$ cat config.mk
export PLATFORM = asap7
export DESIGN_NAME = lcd_spi_arbiter
export DESIGN_NICKNAME = d
export VERILOG_FILES = /design/src/rtl/lcd_spi_pkg.sv /design/src/rtl/lcd_rr_pick.sv /design/src/rtl/lcd_spi_arbiter.sv
export SDC_FILE = /design/constraint.sdc
export NUM_CORES = 1
export LEC_CHECK = 0
export ABC_AREA = 1
export CORE_ASPECT_RATIO = 1.1
export CORE_MARGIN = 1
export CORE_UTILIZATION = 51
export CORNER = TC
export CTS_CLUSTER_DIAMETER = 5
export DETAILED_ROUTE_END_ITERATION = 12
export DONT_BUFFER_PORTS = 1
export GPL_ROUTABILITY_DRIVEN = 0
export HOLD_SLACK_MARGIN = 8.0
export PLACE_DENSITY_LB_ADDON = 0.05
export SYNTH_ARGS = -nofsm -noshare
export SYNTH_HDL_FRONTEND = slang
export SYNTH_SLANG_ARGS = --single-unit
$ cat constraint.sdc
# times in ps, capacitances in fF
create_clock -name clk -period 270 [get_ports clk]
set_input_delay 54 -clock clk [delete_from_list [all_inputs] [get_ports clk]]
set_output_delay 54 -clock clk [all_outputs]
set_load 5 [all_outputs]
$ cat src/rtl/lcd_spi_pkg.sv
// Shared definitions for the LCD SPI write path: arbiter state encoding and engine op codes.
package lcd_spi_pkg;

   typedef enum logic [3:0] {
      StIdle = 4'b0001,
      StWait = 4'b0010,
      StGap  = 4'b0100,
      StHold = 4'b1000
   } arb_state_e;

   localparam logic [1:0]  EN_WR      = 2'b01;
   localparam logic [1:0]  EN_RST     = 2'b10;
   localparam int unsigned LCD_WORD_W = 9;

endpackage

$ cat src/rtl/lcd_rr_pick.sv
// Combinational round-robin picker: first set request scanning upward from last+1 (wrapping).
module lcd_rr_pick #(
   parameter int unsigned NUM_REQ = 2,
   parameter int unsigned IdxW    = (NUM_REQ > 1) ? $clog2(NUM_REQ) : 1
) (
   input  logic [NUM_REQ-1:0] req,
   input  logic [IdxW-1:0]    last,
   output logic               valid,
   output logic [NUM_REQ-1:0] grant,
   output logic [IdxW-1:0]    idx
);

   logic [IdxW-1:0] cand;

   always_comb begin
      valid = 1'b0;
      grant = '0;
      idx   = '0;
      cand  = '0;
      for (int i = 0; i < int'(NUM_REQ); i++) begin
         cand = IdxW'((int'(last) + 1 + i) % int'(NUM_REQ));
         if (!valid && req[cand]) begin
            valid       = 1'b1;
            grant[cand] = 1'b1;
            idx         = cand;
         end
      end
   end

endmodule

$ cat src/rtl/lcd_spi_arbiter.sv
// Round-robin arbiter sharing one LCD SPI write engine between NUM_REQ requesters,
// with per-requester lock for burst ownership and a done watchdog.
module lcd_spi_arbiter
   import lcd_spi_pkg::*;
#(
   parameter int unsigned NUM_REQ     = 2,
   parameter int unsigned TIMEOUT_CYC = 1_000_000
) (
   input  logic                          clk,
   input  logic                          rst,
   input  logic [2*NUM_REQ-1:0]          req_en_i,
   input  logic [LCD_WORD_W*NUM_REQ-1:0] req_data_i,
   input  logic [NUM_REQ-1:0]            req_lock_i,
   output logic [NUM_REQ-1:0]            req_grant_o,
   output logic [2*NUM_REQ-1:0]          req_done_o,
   output logic [NUM_REQ-1:0]            req_err_o,
   output logic [1:0]                    en_o,
   output logic [LCD_WORD_W-1:0]         data_o,
   input  logic [1:0]                    done_i,
   output logic                          busy_o
);

   localparam int unsigned IdxW   = (NUM_REQ > 1) ? $clog2(NUM_REQ) : 1;
   localparam int unsigned TimerW = $clog2(TIMEOUT_CYC + 1);
   localparam logic [TimerW-1:0] TimerMax = TimerW'(TIMEOUT_CYC - 1);
   localparam logic [IdxW-1:0]   LastRst  = IdxW'(NUM_REQ - 1);

   logic [NUM_REQ-1:0][1:0]            req_en_a;
   logic [NUM_REQ-1:0][LCD_WORD_W-1:0] req_data_a;
   logic [NUM_REQ-1:0]                 cand;

   assign req_en_a   = req_en_i;
   assign req_data_a = req_data_i;

   for (genvar g = 0; g < NUM_REQ; g++) begin : g_cand
      assign cand[g] = |req_en_a[g];
   end

   arb_state_e                state_q, state_d;
   logic [1:0]                en_q, en_d;
   logic [LCD_WORD_W-1:0]     data_q, data_d;
   logic [NUM_REQ-1:0]        grant_q, grant_d;
   logic [NUM_REQ-1:0][1:0]   done_q, done_d;
   logic [NUM_REQ-1:0]        err_q, err_d;
   logic [IdxW-1:0]           last_q, last_d;
   logic [TimerW-1:0]         timer_q, timer_d;
   logic                      release_q, release_d;
   logic                      busy_q;

   logic                      pick_valid;
   logic [NUM_REQ-1:0]        pick_grant;
   logic [IdxW-1:0]           pick_idx;

   lcd_rr_pick #(
      .NUM_REQ (NUM_REQ),
      .IdxW    (IdxW)
   ) u_pick (
      .req   (cand),
      .last  (last_q),
      .valid (pick_valid),
      .grant (pick_grant),
      .idx   (pick_idx)
   );

   always_comb begin
      state_d   = state_q;
      en_d      = en_q;
      data_d    = data_q;
      grant_d   = grant_q;
      done_d    = '0;
      err_d     = '0;
      last_d    = last_q;
      timer_d   = timer_q;
      release_d = release_q;

      unique case (state_q)
         StIdle: begin
            if (pick_valid) begin
               en_d      = req_en_a[pick_idx];
               data_d    = req_data_a[pick_idx];
               grant_d   = pick_grant;
               last_d    = pick_idx;
               timer_d   = '0;
               release_d = 1'b0;
               state_d   = StWait;
            end
         end
         StWait: begin
            if ((done_i & en_q) != 2'b00) begin
               en_d           = 2'b00;
               done_d[last_q] = done_i & en_q;
               state_d        = StGap;
            end else if (timer_q == TimerMax) begin
               // Abort: a hung engine must not let a locked owner keep the bus.
               en_d          = 2'b00;
               err_d[last_q] = 1'b1;
               release_d     = 1'b1;
               state_d       = StGap;
            end else begin
               timer_d = timer_q + 1'b1;
            end
         end
         StGap: begin
            release_d = 1'b0;
            if (req_lock_i[last_q] && !release_q) begin
               timer_d = '0;
               state_d = StHold;
            end else begin
               grant_d = '0;
               state_d = StIdle;
            end
         end
         StHold: begin
            if (cand[last_q]) begin
               en_d    = req_en_a[last_q];
               data_d  = req_data_a[last_q];
               timer_d = '0;
               state_d = StWait;
            end else if (!req_lock_i[last_q]) begin
               grant_d = '0;
               state_d = StIdle;
            end else if (timer_q == TimerMax) begin
               err_d[last_q] = 1'b1;
               grant_d       = '0;
               state_d       = StIdle;
            end else begin
               timer_d = timer_q + 1'b1;
            end
         end
         default: begin
            en_d    = 2'b00;
            grant_d = '0;
            state_d = StIdle;
         end
      endcase
   end

   always_ff @(posedge clk or posedge rst) begin
      if (rst) begin
         state_q   <= StIdle;
         en_q      <= 2'b00;
         data_q    <= '0;
         grant_q   <= '0;
         done_q    <= '0;
         err_q     <= '0;
         last_q    <= LastRst;
         timer_q   <= '0;
         release_q <= 1'b0;
         busy_q    <= 1'b0;
      end else begin
         state_q   <= state_d;
         en_q      <= en_d;
         data_q    <= data_d;
         grant_q   <= grant_d;
         done_q    <= done_d;
         err_q     <= err_d;
         last_q    <= last_d;
         timer_q   <= timer_d;
         release_q <= release_d;
         busy_q    <= (state_d != StIdle);
      end
   end

   assign en_o        = en_q;
   assign data_o      = data_q;
   assign req_grant_o = grant_q;
   assign req_done_o  = done_q;
   assign req_err_o   = err_q;
   assign busy_o      = busy_q;

endmodule

After elaboration in Yosys (flattened, before gate mapping)
Index checks and enable logic that the tools add are counted.
{ "op_classes": {"n_addsub": 3, "n_lt_le_gt_ge": 7, "eq_ne": 16, "n_mux": 69, "n_bitwise": 5, "n_reduce_logical": 19} }
{ "op_table": {"columns": ["op", "count"], "rows": [
  ["two-way mux 20 bit", 6],
  ["one-hot mux 20 bit (4 select lines)", 1],
  ["two-way mux 9 bit", 6],
  ["two-way mux 2 bit", 19],
  ["two-way mux 4 bit", 9],
  ["adder 20 x 1 -> 20 bit, second input constant", 1],
  ["equality test 20 bit, second input constant", 1],
  ["two-way mux 1 bit", 18],
  ["one-hot mux 9 bit (2 select lines)", 1],
  ["one-hot mux 2 bit (4 select lines)", 2],
  ["one-hot mux 4 bit (4 select lines)", 1],
  ["!= test 2 bit, second input constant", 7],
  ["AND reduction 5 bit", 2],
  ["!= test 3 bit, second input constant", 3],
  ["less-than comparator 1 x 2 -> 1 bit, second input constant", 4],
  ["AND reduction 4 bit", 2],
  ["logical AND 1 bit", 5],
  ["AND 4 bit", 1],
  ["equality test 4 x 1 -> 1 bit, second input constant", 1],
  ["equality test 4 x 2 -> 1 bit, second input constant", 1],
  ["equality test 4 x 3 -> 1 bit, second input constant", 1],
  ["equality test 4 bit, second input constant", 1],
  ["!= test 4 x 1 -> 1 bit, second input constant", 1],
  ["one-hot mux 2 bit (2 select lines)", 1],
  ["15 further kinds", 24]
]} }
{ "word_totals": {"ff_bits": 46, "out_inout_bits": 20} }

Depth between registers and ports, before layout
Gate-level depths: netlist of run 1.
{ "depth": {"ltp_word": 11, "depth_mapped": 12} }

Modules after synthesis
From an unflattened synthesis of run 1, not the netlist that was laid out.
{ "unflattened": {"cells_unflattened": 416, "hier_area_um2": 52.080} }
{ "by_module_without_submodules": {"columns": ["mod", "instances", "cells_each", "area_per_inst_um2"], "rows": [
  ["lcd_spi_arbiter", 1, 409, 51.438],
  ["lcd_rr_pick", 1, 7, 0.642]
]} }

Worst setup path before layout of run 1
OpenSTA, ideal clock, no wires.
{ "synth_path": {"path_kind": "reg2reg", "from": "reg state_q[3]", "to": "reg timer_q[1]", "arrival_time_ps": 275.0, "required_ps": 246.1, "path_slack_ps": -28.9, "path_stages_with_launch": 13, "synth_period_minus_slack_ps": 298.9, "path_cell_list": "DFFASRHQNx1 -> INVx2 -> AND4x2 -> INVx2 -> NOR2x1 -> INVx2 -> OAI21x1 -> INVx2 -> NAND2x2 -> BUFx6f -> BUFx12f -> NAND2x2 -> OAI21x1"} }
{ "synth_between": {"elab_chain_len": 3} }
{ "synth_rtl": {"columns": ["element", "line_no", "text"], "rows": [
  ["start, declared", "lcd_spi_arbiter.sv:39", "arb_state_e state_q, state_d;"],
  ["start signal, assigned", "lcd_spi_arbiter.sv:140", "state_q <= StIdle;"],
  ["start signal, assigned", "lcd_spi_arbiter.sv:151", "state_q <= state_d;"],
  ["equality test 4 bit, or another cell as far along", "lcd_spi_arbiter.sv:76", "unique case (state_q)"],
  ["!= test 3 bit (no line), or another cell as far along", null, null],
  ["AND reduction 5 bit (no line)", null, null],
  ["end signal, assigned", "lcd_spi_arbiter.sv:158", "timer_q <= timer_d;"],
  ["end, declared", "lcd_spi_arbiter.sv:46", "logic [TimerW-1:0] timer_q, timer_d;"]
]} }
Parallel ways exist; a longest one is shown, timed or not.
A chain may end at the register's enable or synchronous reset.

Final worst setup path of run 1
{ "layout_path": {"from": "reg state_q[3]", "to": "reg timer_q[15]"} }
Same word-level chain as after synthesis.

==> results of run 1 <==
-- power by group --
group	internal [mW]	switching, mW	leakage (nW)
logic	0.306	0.427	47.3
registers	0.206	0.0226	6.97
clock network	0.0486	0.0689	0.989
-- state kept, by name, indices dropped and copies added (netlist names) --
name and cells:
busy_o 1, req_grant_o 2, state_q 4, en_o 2, release_q 1, timer_q 20, req_err_o 2, last_q 1
data_o 9, req_done_o 4
-- cells in the final DEF (no fill, tap or decap), types with 8 or more instances in the layout --
cell type                instances
DFFASRHQNx1_ASAP7_75t_R         46
AO21x1_ASAP7_75t_R              19
AND4x1_ASAP7_75t_R               8
NAND2x1_ASAP7_75t_R             65
OA211x2_ASAP7_75t_R              9
XOR2x2_ASAP7_75t_R               8
INVx1_ASAP7_75t_R               64
TIEHIx1_ASAP7_75t_R             46
AOI21x1_ASAP7_75t_R             17
BUFx2_ASAP7_75t_R               16
NOR2x1_ASAP7_75t_R              37
OA21x2_ASAP7_75t_R               8
INVx2_ASAP7_75t_R               14
OAI21x1_ASAP7_75t_R             48
BUFx3_ASAP7_75t_R               71
AND2x2_ASAP7_75t_R              14
BUFx6f_ASAP7_75t_R              12
-- cell families after synthesis --
kind of cell    after synthesis  share of synthesized area
xor+xnor                      8                     0.0247
compound gates              106                      0.226
flops                        46                      0.336
other cells                   1                   0.000843
simple gates                165                      0.302
buf+inv                      98                      0.111
-- Yosys cell counts (all sizes together) --
master,n,share of area
OAI21,48,0.11
AO22,1,0.0025
AND3,8,0.013
NAND3,7,0.022
NOR3,3,0.0093
AND4,11,0.022
TIEHI,1,0.00084
AOI21,17,0.038
INV,79,0.069
AO21,21,0.035
NAND2,72,0.12
AOI22,2,0.0056
OR3,5,0.0084
OA21,8,0.016
BUF,19,0.042
XOR2,8,0.025
AND2,15,0.025
OR4,2,0.0039
NOR2,42,0.073
DFFASRHQN,46,0.34
OA211,9,0.020
-- critical path: stages, from the launching register on --
cell and delay (ps):
DFFASRHQNx1_ASAP7_75t_R 77, INVx2_ASAP7_75t_R 12, AND4x2_ASAP7_75t_R 38, INVx2_ASAP7_75t_R 13, NOR2x2_ASAP7_75t_R 13, INVx2_ASAP7_75t_R 10
OAI21x1_ASAP7_75t_R 14, INVx2_ASAP7_75t_R 12, NAND2x2_ASAP7_75t_R 19, BUFx6f_ASAP7_75t_R 31, NAND2x1_ASAP7_75t_R 14, OAI21x1_ASAP7_75t_R 9
-- layout make-up --
cell class / instances / area [um^2]
clock inverter: 1 / 0.0875
timing repair buffer: 97 / 9.55
tap: 76 / 2.22
fill: 562 / 33.1
sequential: 46 / 17.4
inverter: 79 / 3.70
tie: 46 / 2.01
multi-input combinational: 279 / 29.2
clock buffer: 7 / 0.744
-- final timing paths --
kind / from / endpoint / slack (ps) / depth (start not counted)
max: state_q[3] / timer_q[15] / -13 / 11
min: rst / last_q / 12 / 3
max reg2reg: state_q[3] / timer_q[15] / -13 / 11
min reg2reg: req_grant_o[1] / req_grant_o[1] / 53 / 1
max in group asynchronous: rst / timer_q[9] / 194 / 4
min in group clk: req_en_i[2] / en_o[0] / 12 / 3
-- metal layers --
layer,GRT usage,wire (um),up-vias
M7,0,0,-
M6,0,0,0
M5,0.0224,31,0
M4,0.0270,80,33
M3,0.182,537,173
M2,0.167,335,2058
M1,-,-,1553
-- metrics by stage --
stage,util,std cells,area [um^2]
finish,0.662,631,64.9
global placement,0.621,599,60.9
global route,0.662,631,64.9
floorplan,-,469,54.2
CTS,0.638,617,62.6
detailed placement,0.621,599,60.9
-- timing repair --
| action | CTS | global route |
|---|---|---|
| pin swaps | 0 | 4 |
| gates cloned | 0 | 3 |
| gates resized for setup | 4 | 28 |
| setup endpoints to repair | 38 | 36 |
| setup buffers | 1 | 9 |
| hold buffers | 9 | 2 |
| hold endpoints to repair | 19 | 2 |
==> results.sh, run 1 <==
export IMPL_total_number_of_vias=3817
export IMPL_grt_setup_unrepaired="true"
export IMPL_avgViaCountPerCell=6.05
export IMPL_postRouteWirelength_um=985
export IMPL_postLayoutSetupSlackWorst_ps=-12.7
export IMPL_rows=38
export IMPL_syn_area_um2=51.9
export IMPL_initial_utilization=0.529
export IMPL_power_density_cell_area_mw_per_mm2=16600
export IMPL_detailedRoute_firstIterationViolations=71
export IMPL_clock_tree_buffer_depth=2
export IMPL_timing_final_max_slew_violations=0
export IMPL_clock_sink_count=46
export IMPL_antenna_cells_inserted=0
export IMPL_finalHoldViolations=0
export IMPL_yosysUniqueCellTypes=28
export IMPL_power_mw=1.08
export IMPL_clk_latency_ps=59
export IMPL_design_core_area_um2=98.1
export IMPL_critPathLaunchType="flip-flop"
export IMPL_grt_total_usage=0.0823
export IMPL_detailed_place_hpwl_um=771
export IMPL_dieWidth_um=11.6
export IMPL_post_synth_inst_count=424
export IMPL_worst_setup_path_end_kind="flip-flop"
export IMPL_clk_pin_slew_worst_paths_ps=45
export IMPL_timing_setup_critical_path_class="reg2reg"
export IMPL_total_i_o_pin_count=48
export IMPL_tightest_slew_ps=76.8
export IMPL_areaGrowthSynthToFinish_pct=25.1
export IMPL_drt_pass1_iter_count=3
export IMPL_chipHeight_um=12.6
export IMPL_failed_checks="negative setup slack"
export IMPL_tritoncts="built"
export IMPL_finalSetupViolations=29
export IMPL_layout_worst_path_cycle_share=1.05
export IMPL_critPathRequiredTime_ps=310
export IMPL_grt_pass1_wl_um=1590
export IMPL_placement_io_buffers=0
export IMPL_ir_drop_mv=4.87
export IMPL_status="finished with violations"
export IMPL_floorplan_die_area_um2=146
export IMPL_pin_count_of_the_biggest_net_entering_global_routing=21
export IMPL_worst_path_max_fanout=13
export IMPL_final_hold_worst_slack_ps=11.7
export IMPL_synth_seq_area_share=0.336
export IMPL_pre_cts_ws_ps=-8.95
export IMPL_numCtsBuffers=5
export IMPL_nNetsFinal=582
export IMPL_skew_ps=5.87
export IMPL_max_freq_mhz=3540
export IMPL_grt_remaining_overflow=0
export IMPL_cts_root_buf="BUFx2_ASAP7_75t_R"
export IMPL_post_synth_cell_area_avg_um2=0.122
export IMPL_via_count_of_the_first_global_routing_pass=3610
export IMPL_cap_viol_max_count=0
export IMPL_max_slew_margin_vs_limit=0.760
export IMPL_finalCriticalPeriod_ps=283
export IMPL_post_route_drc_count=0
export IMPL_fin_tns_setup_ps=-205
export IMPL_cts_max_level=2
export IMPL_hold_class="in2async"
export IMPL_ant_nets=0
export IMPL_routed_wire_length_per_instance_um=1.56
export IMPL_ys_warnings_count=1
export IMPL_critical_path_arrival_ps=322
export IMPL_proportion_of_layout_cells_with_a_drive_suffix_above_1=0.321
export IMPL_p_leak_nw=55.3
export IMPL_synth_seq_cells=46
Power figures use the tool's default switching activity.
==> run 2: changes to the inputs <==
Settings changed: CAP_MARGIN from default to 15, PLACE_DENSITY from default to 0.69, PLACE_DENSITY_LB_ADDON 0.05 to default.
==> results.sh, run 2 (synthesized netlist as in run 1, its figures left out) <==
export IMPL_chipHeight_um=12.6
export IMPL_rr_worst_depth=11
export IMPL_largest_register="timer_q"
export IMPL_clk_latency_ps=57
export IMPL_hold_path_depth=3
export IMPL_detailedRoute_firstIterationViolations=30
export IMPL_timing_setup_critical_path_class="reg2reg"
export IMPL_path_cells="BUFx6f -> NAND2x2 -> OA21x2 -> NOR2x2 -> INVx2 -> OAI21x1 -> INVx2 -> NAND2x2 -> BUFx6f -> BUFx3 -> OAI21x1"
export IMPL_crit_path_launch="last_q"
export IMPL_nNetsFinal=575
export IMPL_floorplan_die_area_um2=146
export IMPL_tritoncts="built"
export IMPL_m2_wire_length_um=340
export IMPL_clock_sink_count=46
export IMPL_max_freq_mhz=3440
export IMPL_r2r_start="last_q"
export IMPL_max_slew_margin_vs_limit=0.575
export IMPL_total_i_o_pin_count=48
export IMPL_post_route_drc_count=0
export IMPL_cts_max_level=2
export IMPL_dieWidth_um=11.6
export IMPL_crit_reg2reg_capture="timer_q[8]"
export IMPL_initial_utilization=0.529
export IMPL_rows=38
export IMPL_finalSetupViolations=30
export IMPL_avgViaCountPerCell=5.96
export IMPL_tightest_slew_ps=136
export IMPL_critical_path_cell_count=11
export IMPL_ir_drop_mv=5.63
export IMPL_worst_setup_path_end_kind="flip-flop"
export IMPL_reg2reg_setup_slack_ps=-21
export IMPL_finalHoldViolations=0
export IMPL_power_density_cell_area_mw_per_mm2=16900
export IMPL_finalCriticalPeriod_ps=291
export IMPL_crit_slowest_cell="DFFASRHQNx1_ASAP7_75t_R"
export IMPL_p_leak_nw=55.9
export IMPL_status="finished with violations"
export IMPL_hold_class="in2reg"
export IMPL_proportion_of_layout_cells_with_a_drive_suffix_above_1=0.332
export IMPL_critPathCapture="timer_q[8]"
export IMPL_layout_worst_path_cycle_share=1.08
export IMPL_detailed_place_hpwl_um=744
export IMPL_cp_top_family="buffers and inverters"
export IMPL_grt_pass1_wl_um=1570
export IMPL_pin_count_of_the_biggest_net_entering_global_routing=30
export IMPL_placement_io_buffers=0
export IMPL_postRouteWirelength_um=951
export IMPL_cap_viol_max_count=0
export IMPL_routed_wire_length_per_instance_um=1.52
export IMPL_layout_cells_most_common="INVx1_ASAP7_75t_R"
export IMPL_clk_pin_slew_worst_paths_ps=44
export IMPL_timing_final_max_slew_violations=0
export IMPL_power_mw=1.11
export IMPL_drt_pass1_iter_count=2
export IMPL_numCtsBuffers=5
export IMPL_clock_tree_buffer_depth=2
export IMPL_via_count_of_the_first_global_routing_pass=3549
export IMPL_antenna_cells_inserted=0
export IMPL_critPathRequiredTime_ps=310
export IMPL_postLayoutSetupSlackWorst_ps=-21.1
export IMPL_total_number_of_vias=3718
export IMPL_ant_nets=0
export IMPL_areaGrowthSynthToFinish_pct=25.7
export IMPL_design_core_area_um2=98.1
export IMPL_worst_path_max_fanout=9
export IMPL_finalInstanceArea_um2=65.2
export IMPL_final_hold_worst_slack_ps=11.1
export IMPL_wl_m4_um=79
export IMPL_failed_checks="negative setup slack"
export IMPL_largest_register_ff_count=20
export IMPL_post_layout_nonfiller_instances=624
export IMPL_m3WireLength_um=511
export IMPL_skew_ps=6.00
export IMPL_cp_buffers_inverters=5
export IMPL_placedInstanceArea_um2=60.7
export IMPL_critPathLaunchType="flip-flop"
export IMPL_critical_path_arrival_ps=331
export IMPL_numPlacedInstances=595
export IMPL_layout_common_cells="INVx1_ASAP7_75t_R, BUFx3_ASAP7_75t_R, NAND2x1_ASAP7_75t_R, OAI21x1_ASAP7_75t_R"
export IMPL_grt_setup_unrepaired="true"
export IMPL_grt_total_usage=0.0795
export IMPL_cts_root_buf="BUFx2_ASAP7_75t_R"
export IMPL_grt_remaining_overflow=0
export IMPL_cpPeakStageDelay_ps=76
==> run 2: changes by cell type in the layout (fill, tap and decap cells not counted), moves of 2 or more <==
cell / previous run / this run
NAND2x1_ASAP7_75t_R: 65 / 54
NAND2x2_ASAP7_75t_R: 7 / 18
BUFx3_ASAP7_75t_R: 71 / 62
BUFx6f_ASAP7_75t_R: 12 / 17
AO21x1_ASAP7_75t_R: 19 / 21
AO21x2_ASAP7_75t_R: 2 / 0
BUFx2_ASAP7_75t_R: 16 / 14
==> run 2: timing repair <==
item	in CTS	in global routing
pin swaps	6	12
hold buffers	7	0
gates cloned	2	1
endpoints found under the setup margin	32	38
endpoints found under the hold margin	29	0
setup buffers	3	9
resized for setup	28	19
==> run 2: cell type report <==
| class | instances | area [um^2] |
|---|---|---|
| inverter | 79 | 3.70 |
| clock buffer | 6 | 0.437 |
| fill | 531 | 32.8 |
| timing repair buffer | 90 | 9.27 |
| tie | 46 | 2.01 |
| tap | 76 | 2.22 |
| clock inverter | 2 | 0.160 |
| multi-input combinational | 279 | 30.0 |
| sequential | 46 | 17.4 |
==> run 2: worst min path at each step <==
stage | start | end | slack [ps]
after floorplan | req_grant_o[1] | req_grant_o[1] | 55
after global placement | req_grant_o[1] | req_grant_o[1] | 56
after detailed placement | req_grant_o[1] | req_grant_o[1] | 57
after CTS | req_en_i[2] | en_o[0] | 12
after global routing | req_en_i[2] | en_o[0] | 8
final | req_en_i[2] | en_o[0] | 11
==> run 2: layer usage <==
| layer | global-route usage | part of all wire | up-vias |
|---|---|---|---|
| M5 | 0.0119 | 0.021 | 0 |
| M6 | 0 | 0 | 0 |
| M1 | - | - | 1538 |
| M4 | 0.0265 | 0.083 | 28 |
| M2 | 0.176 | 0.36 | 1979 |
| M3 | 0.171 | 0.54 | 173 |
| M7 | 0 | 0 | - |
==> run 2: worst reg2reg max path, stage by stage, from the launching register on <==
cell and delay [ps]:
DFFASRHQNx1_ASAP7_75t_R 76, BUFx6f_ASAP7_75t_R 30, NAND2x2_ASAP7_75t_R 11, OA21x2_ASAP7_75t_R 28, NOR2x2_ASAP7_75t_R 15, INVx2_ASAP7_75t_R 12
OAI21x1_ASAP7_75t_R 11, INVx2_ASAP7_75t_R 13, NAND2x2_ASAP7_75t_R 17, BUFx6f_ASAP7_75t_R 28, BUFx3_ASAP7_75t_R 23, OAI21x1_ASAP7_75t_R 11
==> run 2: through the flow <==
| step | setup WS [ps] | util | setup TNS [ps] |
|---|---|---|---|
| global placement | -13.5 | 0.618 | -264 |
| global route | -30.3 | 0.665 | -733 |
| detailed placement | -16.6 | 0.618 | -331 |
| CTS | -19.9 | 0.648 | -364 |
| floorplan | -27.1 | - | -407 |
| finish | -21.1 | 0.665 | -438 |
==> run 2: power by group <==
part	internal, mW	switching (mW)
combinational	0.333	0.448
sequential	0.206	0.0236
clock	0.0261	0.0683
total	0.565	0.540
